==> src/rtl/sw_key_pkg.sv <==
`default_nettype none
// ============================================================================
// Module      : sw_key_pkg
// Description : Shared types and reset constants for the switch/key conditioner.
// Revision    : 1.0 - initial release
// ============================================================================
package sw_key_pkg;

    typedef enum logic [1:0] {
        STABLE_LO = 2'd0,
        WAIT_HI   = 2'd1,
        STABLE_HI = 2'd2,
        WAIT_LO   = 2'd3
    } deb_state_t;

    // Raw-domain values the synchroniser chains hold in reset
    localparam logic c_sw_sync_rst  = 1'b0;   // switch low
    localparam logic c_key_sync_rst = 1'b1;   // active-low button released

endpackage : sw_key_pkg
`default_nettype wire

==> src/rtl/debounce_channel.sv <==
`default_nettype none
// ============================================================================
// Module      : debounce_channel
// Description : Synchroniser chain plus four-state debounce FSM with strobes.
// Revision    : 1.0 - initial release
// ============================================================================
module debounce_channel
    import sw_key_pkg::*;
#(
    parameter int SYNC_STAGES     = 2,
    parameter int DEBOUNCE_CYCLES = 500000,
    parameter bit POL_INV         = 1'b0,
    parameter bit RESET_RAW       = 1'b0
) (
    input  logic clk,
    input  logic reset,
    input  logic raw_i,
    output logic level_o,
    output logic rise_o,
    output logic fall_o
);

    localparam int              CNT_W     = $clog2(DEBOUNCE_CYCLES);
    localparam logic [CNT_W-1:0] c_cnt_max = CNT_W'(DEBOUNCE_CYCLES - 1);
    localparam logic [CNT_W-1:0] c_cnt_one = CNT_W'(1);

    logic [SYNC_STAGES-1:0] sync_q;
    logic                   sync_lvl;
    deb_state_t             state_q;
    logic [CNT_W-1:0]       cnt_q;
    logic                   level_q;
    logic                   rise_q;
    logic                   fall_q;

    always_ff @(posedge clk or posedge reset) begin
        if (reset) begin
            sync_q <= {SYNC_STAGES{RESET_RAW}};
        end else begin
            sync_q <= {sync_q[SYNC_STAGES-2:0], raw_i};
        end
    end

    // Polarity fix-up after the last stage so the FSM always sees active-high
    assign sync_lvl = sync_q[SYNC_STAGES-1] ^ POL_INV;

    always_ff @(posedge clk or posedge reset) begin
        if (reset) begin
            state_q <= STABLE_LO;
            cnt_q   <= '0;
            level_q <= 1'b0;
            rise_q  <= 1'b0;
            fall_q  <= 1'b0;
        end else begin
            rise_q <= 1'b0;
            fall_q <= 1'b0;
            unique case (state_q)
                STABLE_LO: begin
                    if (sync_lvl) begin
                        state_q <= WAIT_HI;
                        cnt_q   <= '0;
                    end
                end
                WAIT_HI: begin
                    if (!sync_lvl) begin
                        state_q <= STABLE_LO;
                    end else if (cnt_q == c_cnt_max) begin
                        state_q <= STABLE_HI;
                        level_q <= 1'b1;
                        rise_q  <= 1'b1;
                    end else begin
                        cnt_q <= cnt_q + c_cnt_one;
                    end
                end
                STABLE_HI: begin
                    if (!sync_lvl) begin
                        state_q <= WAIT_LO;
                        cnt_q   <= '0;
                    end
                end
                WAIT_LO: begin
                    if (sync_lvl) begin
                        state_q <= STABLE_HI;
                    end else if (cnt_q == c_cnt_max) begin
                        state_q <= STABLE_LO;
                        level_q <= 1'b0;
                        fall_q  <= 1'b1;
                    end else begin
                        cnt_q <= cnt_q + c_cnt_one;
                    end
                end
                default: begin
                    state_q <= STABLE_LO;
                    cnt_q   <= '0;
                    level_q <= 1'b0;
                end
            endcase
        end
    end

    assign level_o = level_q;
    assign rise_o  = rise_q;
    assign fall_o  = fall_q;

endmodule : debounce_channel
`default_nettype wire

==> src/rtl/sw_key_conditioner.sv <==
`default_nettype none
// ============================================================================
// Module      : sw_key_conditioner
// Description : Debounced W switch and single-step button feeding the detector.
// Revision    : 1.0 - initial release
// ============================================================================
module sw_key_conditioner
    import sw_key_pkg::*;
#(
    parameter int SYNC_STAGES     = 2,
    parameter int DEBOUNCE_CYCLES = 500000
) (
    input  logic clk,
    input  logic reset,
    input  logic sw_raw,
    input  logic key_n_raw,
    output logic w_clean,
    output logic w_changed,
    output logic key_level,
    output logic step_pulse
);

    logic sw_rise;
    logic sw_fall;
    logic key_fall;

    debounce_channel #(
        .SYNC_STAGES     (SYNC_STAGES),
        .DEBOUNCE_CYCLES (DEBOUNCE_CYCLES),
        .POL_INV         (1'b0),
        .RESET_RAW       (c_sw_sync_rst)
    ) u_sw_chan (
        .clk     (clk),
        .reset   (reset),
        .raw_i   (sw_raw),
        .level_o (w_clean),
        .rise_o  (sw_rise),
        .fall_o  (sw_fall)
    );

    // Button release is deliberately silent: only presses advance the detector
    debounce_channel #(
        .SYNC_STAGES     (SYNC_STAGES),
        .DEBOUNCE_CYCLES (DEBOUNCE_CYCLES),
        .POL_INV         (1'b1),
        .RESET_RAW       (c_key_sync_rst)
    ) u_key_chan (
        .clk     (clk),
        .reset   (reset),
        .raw_i   (key_n_raw),
        .level_o (key_level),
        .rise_o  (step_pulse),
        .fall_o  (key_fall)
    );

    assign w_changed = sw_rise | sw_fall;

    logic unused_key_fall;
    assign unused_key_fall = key_fall;

endmodule : sw_key_conditioner
`default_nettype wire

==> config.mk <==
export PLATFORM = ihp-sg13g2
export DESIGN_NAME = sw_key_conditioner
export DESIGN_NICKNAME = d
export VERILOG_FILES = /design/src/rtl/sw_key_pkg.sv /design/src/rtl/debounce_channel.sv /design/src/rtl/sw_key_conditioner.sv
export SDC_FILE = /design/constraint.sdc
export NUM_CORES = 1
export LEC_CHECK = 0
export BUFFER_PORTS_ARGS = -buffer_cell sg13g2_buf_2
export CAP_MARGIN = 20
export CORE_AREA = 24 24 167 141
export DETAILED_ROUTE_END_ITERATION = 8
export DIE_AREA = 0 0 191 165
export HOLD_SLACK_MARGIN = 0.02
export PLACE_DENSITY = 0.48
export SYNTH_ARGS = -nofsm -noshare
export SYNTH_HDL_FRONTEND = slang
export SYNTH_SLANG_ARGS = --single-unit
==> constraint.sdc <==
create_clock -name clk -period 1.36 [get_ports clk]
set_input_delay 0.136 -clock clk [delete_from_list [all_inputs] [get_ports clk]]
set_output_delay 0.136 -clock clk [all_outputs]
set_load 0.05 [all_outputs]
# After elaboration in Yosys (flattened, before gate mapping)
# Cells that the tools add are included.
# Widths: inputs -> output; s select.
[op_classes]
n_mul = 0
n_shift = 0
add_sub_neg = 2
n_reduce_logical = 10
n_mux = 44
n_bitwise = 1
eq_ne = 24
magnitude_cmp = 0
n_div = 0
[ops]
columns = ["op", "n"]
rows = [
  ["$mux 19", 10],
  ["$pmux 19 s4", 2],
  ["$add 19x1->19 const B", 2],
  ["$eq 19x19->1 const B", 2],
  ["$mux 2", 12],
  ["$mux 1", 16],
  ["$ne 2x1->1 const B", 8],
  ["$pmux 2 s4", 2],
  ["$reduce_and 4->1", 4],
  ["$reduce_and 5->1", 2],
  ["$eq 2x2->1 const B", 4],
  ["$ne 2x2->1 const B", 4],
  ["$ne 3x1->1 const B", 2],
  ["$ne 3x3->1 const B", 2],
  ["$eq 2x1->1 const B", 2],
  ["$logic_not 2->1", 2],
  ["$pmux 1 s2", 2],
  ["$reduce_bool 2->1", 2],
  ["$or 1x1->1", 1],
]
[totals]
in_bits = 4
latchBits = 0
regBits = 51
wordCells = 92
ram_bits = 0
n_memories = 0
romBits = 0

# Logic depth before layout (Yosys ltp)
# Gate-level depths: netlist (run 1).
[depth]
word_depth = 4
ltp_mapped = 7

# Cells and area by module
# A second synthesis (run 1) with hierarchy kept.
[hier_totals]
cells_unflattened = 332
area_unflattened_um2 = 5238.1
[by_module_without_submodules]
columns = ["mod", "seq_area_each_um2", "n_inst", "area_each_um2", "cells_each"]
rows = [
  ["debounce_channel at u_sw_chan", 1273.7, 1, 2670.8, 172],
  ["debounce_channel at u_key_chan", 1273.7, 1, 2558.3, 159],
  ["sw_key_conditioner", 0.0, 1, 9.1, 1],
]

# Worst setup path before layout (run 1)
# Ideal clock, no wire load.
[synth_timing]
kind = "register to register"
startpoint = "register u_key_chan.state_q[1]"
endpoint = "register u_key_chan.cnt_q[15]"
t_required_ps = 1237
arrival_ps = 1015
path_stages_with_launch = 7
path_buffers = 1
setup_ps = 123
path_slack_ps = 222
cell_sequence = "dfrbpq_1 xor2_1 and4_1 buf_1 nand4_1 xor2_1 nor2_1"
[synth_between]
elab_chain_len = 3
elab_cells_between_ends = 10
cone_classes = "eq/ne: 7; mux: 1; reduce/logical: 2"
[synth_rtl]
columns = ["element", "line_no", "text"]
rows = [
  ["start, declared", "debounce_channel.sv:29", "deb_state_t state_q;"],
  ["start signal, assigned", "debounce_channel.sv:48", "state_q <= STABLE_LO;"],
  ["start signal, assigned", "debounce_channel.sv:59", "state_q <= WAIT_HI;"],
  ["start signal, assigned", "debounce_channel.sv:65", "state_q <= STABLE_LO;"],
  ["$eq 2x2->1 (tied with other cells)", "n/a", ""],
  ["$ne 2x1->1 (no line) / $ne 2x2->1 (equally long branches)", "n/a", ""],
  ["$reduce_and 4->1 (no line)", "n/a", ""],
  ["end signal, assigned", "debounce_channel.sv:71", "cnt_q <= cnt_q + c_cnt_one;"],
  ["end signal, assigned", "debounce_channel.sv:88", "cnt_q <= cnt_q + c_cnt_one;"],
  ["end, declared", "debounce_channel.sv:30", "logic [CNT_W-1:0] cnt_q;"],
]
# Several ways; a longest one is shown, not always the timed one.
# A chain may end at the register's enable or synchronous reset.

# Worst setup path after layout (run 1)
[layout_timing]
startpoint = "register u_sw_chan.cnt_q[0]"
endpoint = "register u_sw_chan.cnt_q[7]"
[layout_between]
elab_chain_len = 4
elab_cells_between_ends = 6
cone_classes = "add/sub: 1; eq/ne: 1; mux: 4"
[layout_rtl]
columns = ["element", "line_no", "text"]
rows = [
  ["start, declared", "debounce_channel.sv:30", ""],
  ["start signal, assigned", "debounce_channel.sv:71", ""],
  ["start signal, assigned", "debounce_channel.sv:88", ""],
  ["$add 19x1->19 / $eq 19x19->1 (equally long branches)", "n/a", ""],
  ["$mux 19 *", "debounce_channel.sv:66, debounce_channel.sv:83", ""],
  ["$mux 19 (on tied branches)", "debounce_channel.sv:81, debounce_channel.sv:64", ""],
  ["$pmux 19 s4 *", "debounce_channel.sv:56", "unique case (state_q)"],
]
# Every way passes the cells marked *; elsewhere a longest branch is shown, timed or not. The select of a mux whose other input is x is not followed.

==> metrics.yaml, run 1 <==
yosysTopAreaCell: "dfrbpq_1"
crit_family: "simple AND/OR/NAND/NOR gates"
rows: 30
start_util: 0.296
clk_pin_slew_ns: 0.03
leakagePower_nw: 697
num_vias: 2121
ioPinCount: 8
place.port_buffers: 7
yosys-top-cells-area: "dfrbpq_1 (52%), nor2_1 (5.0%), nand3_1 (4.5%)"
synth_area_um2: 4790
cts_sinks: 51
grt_pass1_vias: 2229
synth_common_cells: "dfrbpq_1 (51), nor2_1 (33), nand2_1 (25), nand3_1 (24), inv_1 (22)"
cp_cell_sequence: "nand4_1 -> nor2_1 -> nand3_1 -> or3_1 -> o21ai_1"
htreeDepth: 3
diodes: 0
yosys_warnings: 1
critPathMaxStageDelay_ns: 0.30
synth_cell_type_count: 29
fmax_ghz: 0.788
gr-total-overflow: 0
endpoint_kind: "flop"
totalWireLength_mm: 7.81
cts_tree: "done"
die_x_um: 191
yosys_most_used_dff: "dfrbpq_1"
cts-buffers-inserted: 9
drv_fanout: 0
nNetsFinal: 334
antenna_left: 0
drive_above_1_share: 0.0751
clock-root-buffer: "buf_8"
drt-pass1-iter-count: 4
synth_most_common_cell: "dfrbpq_1"
taps: 0
yosysTopAreaCellShare: 0.522
grt_max_degree: 9
synthToLayoutAreaGrowth_pct: 11.0
fin_util: 0.329
cp-start-kind: "flop"
clock_latency_ns: 0.17
worst-path-buf-inv: 0
drt_iter0_drc: 69
path_max_fanout: 7
run_status: "completed"
min_period_ns: 1.27
drv_slew: 0
synth-seq-cells: 51
vias_per_cell: 6.37
cts_buffer_depth: 2
max_slew_margin: 0.887
ir_drop_mv: 7.71
wl_per_cell_um: 23.4
crit_path_top_delay_cell: "nor2_1"
dpl.hpwl_mm: 5.80
syn_inst: 288
die_area_um2: 31500
place_area_um2: 5050
fin_crit_sh: 0.933
power_density_nw_per_um2: 599
hold_ws_ns: 0.0523
routabilityCongestion: 0.468
worst_slew_pin_slew_ns: 0.282
post-route-drc-count: 0
power_mw: 3.18
setup_viol: 0
fill_cells: 1066
ys_seq_area_frac: 0.522
max_cap_viol_count: 0
syn_area_per_cell_um2: 16.6
track_usage: 0.0364
finish.instance_area_um2: 5310
cp_data_arrival_time_ns: 1.31
finalClockSkew_ns: 0.00472
path_class: "flop to flop"
core_area_um2: 16200
die-height_um: 165
antenna_found_initial: 0
grt_pass1_wl_mm: 13.3
hp-class: "primary input to flop"
hold_viol_final: 0
required_ns: 1.40
synth_nets: 292
==> kinds of logic after synthesis <==
group           synth area share
simple gates               0.295
mux                       0.0152
xor+xnor                  0.0698
buf+inv                   0.0409
compound gates            0.0576
flops                      0.522
==> layout make-up <==
type | instances | area [µm²] | share of cell area
Multi-Input combinational cell | 207 | 2100 | 0.396
Inverter | 22 | 120 | 0.0225
Timing Repair Buffer | 39 | 352 | 0.0663
Clock inverter | 5 | 27.2 | 0.00512
Clock buffer | 9 | 212 | 0.0400
Sequential cell | 51 | 2500 | 0.470
==> placed cells by master, fill, tap and decap left out, types with 2 or more instances in the layout <==
master    instances
and4_1            5
nand3_1          24
or2_1             2
xor2_1           13
inv_1            27
nor2_1           33
nand4_1          18
buf_2             8
nand2_1          25
and3_1            5
xnor2_1          10
mux2_1            4
o21ai_1          15
nor3_1           14
nand2b_1          3
a22oi_1           2
dfrbpq_1         51
buf_4             3
buf_1            26
or4_1             6
nor4_1            7
and2_1            4
a21oi_1           6
buf_8            11
a21o_1            5
==> sequential cells by signal (all words and copies together), names as in the netlist <==
| register | cells |
|---|---|
| u_key_chan.rise_o | 1 |
| u_key_chan.cnt_q | 19 |
| u_key_chan.state_q | 2 |
| u_key_chan.level_o | 1 |
| u_sw_chan.level_o | 1 |
| u_sw_chan.cnt_q | 19 |
| u_key_chan.sync_q | 2 |
| u_sw_chan.state_q | 2 |
| u_sw_chan.sync_q | 2 |
| u_sw_chan.fall_o | 1 |
| u_sw_chan.rise_o | 1 |
==> stage by stage <==
stage | std cells | TNS, ns | setup WS [ns]
2_1_floorplan | 288 | 0 | 0.124
3_3_place_gp | 318 | 0 | 0.0767
3_5_place_dp | 318 | 0 | 0.0933
4_1_cts | 332 | 0 | 0.0843
5_1_grt | 333 | -0.0159 | -0.0159
6_report | 333 | 0 | 0.0912
==> path summary, 6_finish.rpt <==
path	startpoint	cells past startpoint	to	slack [ns]
max	u_sw_chan.cnt_q[0]	5	u_sw_chan.cnt_q[7]	0.09
min	sw_raw	1	u_sw_chan.sync_q[0]	0.05
max reg2reg	u_sw_chan.cnt_q[0]	5	u_sw_chan.cnt_q[7]	0.09
min reg2reg	u_sw_chan.sync_q[0]	0	u_sw_chan.sync_q[1]	0.19
max in group asynchronous	reset	4	u_key_chan.cnt_q[3]	0.76
min in group asynchronous	reset	2	u_key_chan.cnt_q[17]	0.29
==> where the power goes <==
part	switching, mW	internal [mW]
logic	0.0802	0.0663
clock network	0.374	0.498
registers	0.0488	2.12
total	0.503	2.68
==> metal layers <==
metal	track usage	wire [µm]
Metal2	0.0825	3780
Metal3	0.0650	3930
Metal4	0	95
Metal5	0	3
==> timing repair <==
action,CTS,global route
gates resized for setup,0,1
endpoints found under the setup margin,0,6
hold buffers,0,0
setup buffers,0,1
No activity file was read; power rests on OpenSTA's default activity.
==> run 2, diff against run 1 <==
CORE_AREA = 20 20 163 137   (was 24 24 167 141)
DIE_AREA = 0 0 183 157   (was 0 0 191 165)
==> run 2 against run 1 <==
Die area decreased by 8.8%. Cell count increased by 0.60%. First-iteration DRC count decreased by 14%. Sequential power about the same.
==> metrics.yaml, run 2 (synthesis gave the netlist of run 1 again) <==
routabilityCongestion: 0.463  # -0.98%
power.internal_mw: 2.68  # about the same
min_from: "key_n_raw"
cts_setup_buffers: 0  # unchanged
hold_viol_final: 0  # unchanged
seq_power_share: 0.676  # -0.004
nNetsFinal: 336  # +0.60%
route.metal4.wl_um: 68  # -28%
start_util: 0.296  # unchanged
cts_tree: "done"
required_ns: 1.42  # +0.02 ns
drv_fanout: 0  # unchanged
dpl.hpwl_mm: 5.78  # -0.34%
cts-buffers-inserted: 9  # unchanged
totalWireLength_mm: 7.80  # about the same
fill_cells: 1074  # +0.75%
r2r_setup_slack_ns: 0.15  # +0.06 ns
swShare: 0.161  # +0.00313
cp_data_arrival_time_ns: 1.27  # -0.04 ns
power_density_nw_per_um2: 601  # +0.34%
place.port_buffers: 7  # unchanged
hold_end: "u_key_chan.sync_q[0]"
min_path_cells: 2  # +1
run_status: "completed"
final_common_cell: "dfrbpq_1"
path_max_fanout: 6  # -1
ctsHoldBuffers: 0  # unchanged
rows: 30  # unchanged
largest_registers: "u_key_chan.cnt_q x19, u_sw_chan.cnt_q x19"
synthToLayoutAreaGrowth_pct: 11.1  # about the same
hold_ws_ns: 0.0666  # +0.0143 ns
clock_latency_ns: 0.18  # about the same
clock-root-buffer: "buf_8"
pwr-share-comb: 0.048  # +0.002
ir_drop_mv: 3.77  # -51%
multiInputGateArea_um2: 2090  # -0.52%
max_slew_margin: 0.890  # +0.00300
clkPwrFrac: 0.277  # +0.003
die-height_um: 157  # -4.8%
finalSetupTns_ns: 0  # unchanged
clk_pin_slew_ns: 0.03  # about the same
regArea_um2: 2500  # unchanged
cts_sinks: 51  # unchanged
diodes: 0  # unchanged
drt_iter0_drc: 59  # -14%
htreeDepth: 3  # unchanged
worst_slew_pin_slew_ns: 0.275  # -0.00753 ns
taps: 0  # unchanged
core_area_um2: 16200  # unchanged
fmax_ghz: 0.824  # +4.6%
endpoint_kind: "flop"
gr-total-overflow: 0  # unchanged
finalClockSkew_ns: 0.00342  # -0.00129 ns
ctsResizeCount: 0  # unchanged
routed-wl-metal3_mm: 3.91  # -0.61%
min_period_ns: 1.21  # -0.0554 ns
final_cell_mix: "dfrbpq_1 (51), nor2_1 (33), inv_1 (27)"
max_cap_viol_count: 0  # unchanged
wl_per_cell_um: 23.3  # -0.66%
antenna_left: 0  # unchanged
r2r.worst_path.cells: 6  # +1
path_class: "flop to flop"
wl_metal2_mm: 3.83  # +1.4%
leakagePower_nw: 696  # -0.13%
setup_viol: 0  # unchanged
ioPinCount: 8  # unchanged
power_mw: 3.20  # +0.41%
grt_max_degree: 9  # unchanged
rr_endpoint: "u_sw_chan.cnt_q[17]"
cp-start-kind: "flop"
track_usage: 0.0394  # +0.00295
hp-class: "primary input to flop"
num_vias: 2101  # -0.94%
drt-pass1-iter-count: 4  # unchanged
grt_pass1_vias: 2224  # -0.22%
place_inst: 320  # +0.63%
cts_buffer_depth: 2  # unchanged
post-route-drc-count: 0  # unchanged
grt_setup_unrepaired: "no"
finalNonFillerCells: 335  # +0.60%
timing.rr.start: "u_sw_chan.cnt_q[2]"
vias_per_cell: 6.27  # -1.5%
die_x_um: 183  # -4.2%
antenna_found_initial: 0  # unchanged
grt_pass1_wl_mm: 13.1  # -1.6%
fin_crit_sh: 0.892  # -0.0408
drive_above_1_share: 0.0746  # -0.000448
die_area_um2: 28700  # -8.8%
switchingPower_uw: 515  # +2.4%
drv_slew: 0  # unchanged
[run 2: layout make-up]
type / count / share of cell area
Clock buffer: 9 / 0.0399
Timing Repair Buffer: 41 / 0.0689
Clock inverter: 5 / 0.00512
Inverter: 22 / 0.0225
Multi-Input combinational cell: 207 / 0.394
Sequential cell: 51 / 0.470
[run 2: stage by stage]
stage	setup WS, ns	utilization	instance area [µm²]
2_1_floorplan	0.124	-	4790
3_5_place_dp	0.146	0.313	5060
6_report	0.147	0.329	5320
5_1_grt	0.0195	0.329	5320
3_3_place_gp	0.136	0.313	5060
4_1_cts	0.153	0.328	5300
[run 2: routing by layer]
layer	vias up	GRT usage	share of wire
Metal5	-	0	0
Metal2	946	0.0853	0.49
Metal4	0	0	0.0087
Metal3	18	0.0734	0.50
Metal1	1137	-	-
[run 2: power by group through the flow]
stage	logic (mW)	registers, mW	clock network [mW]
3_3_place_gp	0.153	2.18	0
6_report	0.152	2.16	0.885
3_5_place_dp	0.153	2.18	0
2_1_floorplan	0.102	2.17	0
4_1_cts	0.153	2.16	0.914
5_1_grt	0.171	2.17	0.962
[run 2: worst max-delay path, cell delays in order (launching register included)]
cell	delay, ns
dfrbpq_1	0.22
nand4_1	0.21
nor4_1	0.21
buf_1	0.14
nand4_1	0.14
xor2_1	0.12
nor2_1	0.05
[run 2: worst max path at each step]
| stage | from | endpoint | slack [ns] |
|---|---|---|---|
| global placement | u_sw_chan.cnt_q[2] | u_sw_chan.cnt_q[17] | 0.14 |
| detailed placement | u_sw_chan.cnt_q[2] | u_sw_chan.cnt_q[0] | 0.15 |
| CTS | u_sw_chan.cnt_q[2] | u_sw_chan.cnt_q[0] | 0.15 |
| finish | u_sw_chan.cnt_q[2] | u_sw_chan.cnt_q[17] | 0.15 |
| global route | u_sw_chan.cnt_q[2] | u_sw_chan.cnt_q[18] | 0.02 |
| floorplan | reset | u_key_chan.cnt_q[0] | 0.12 |
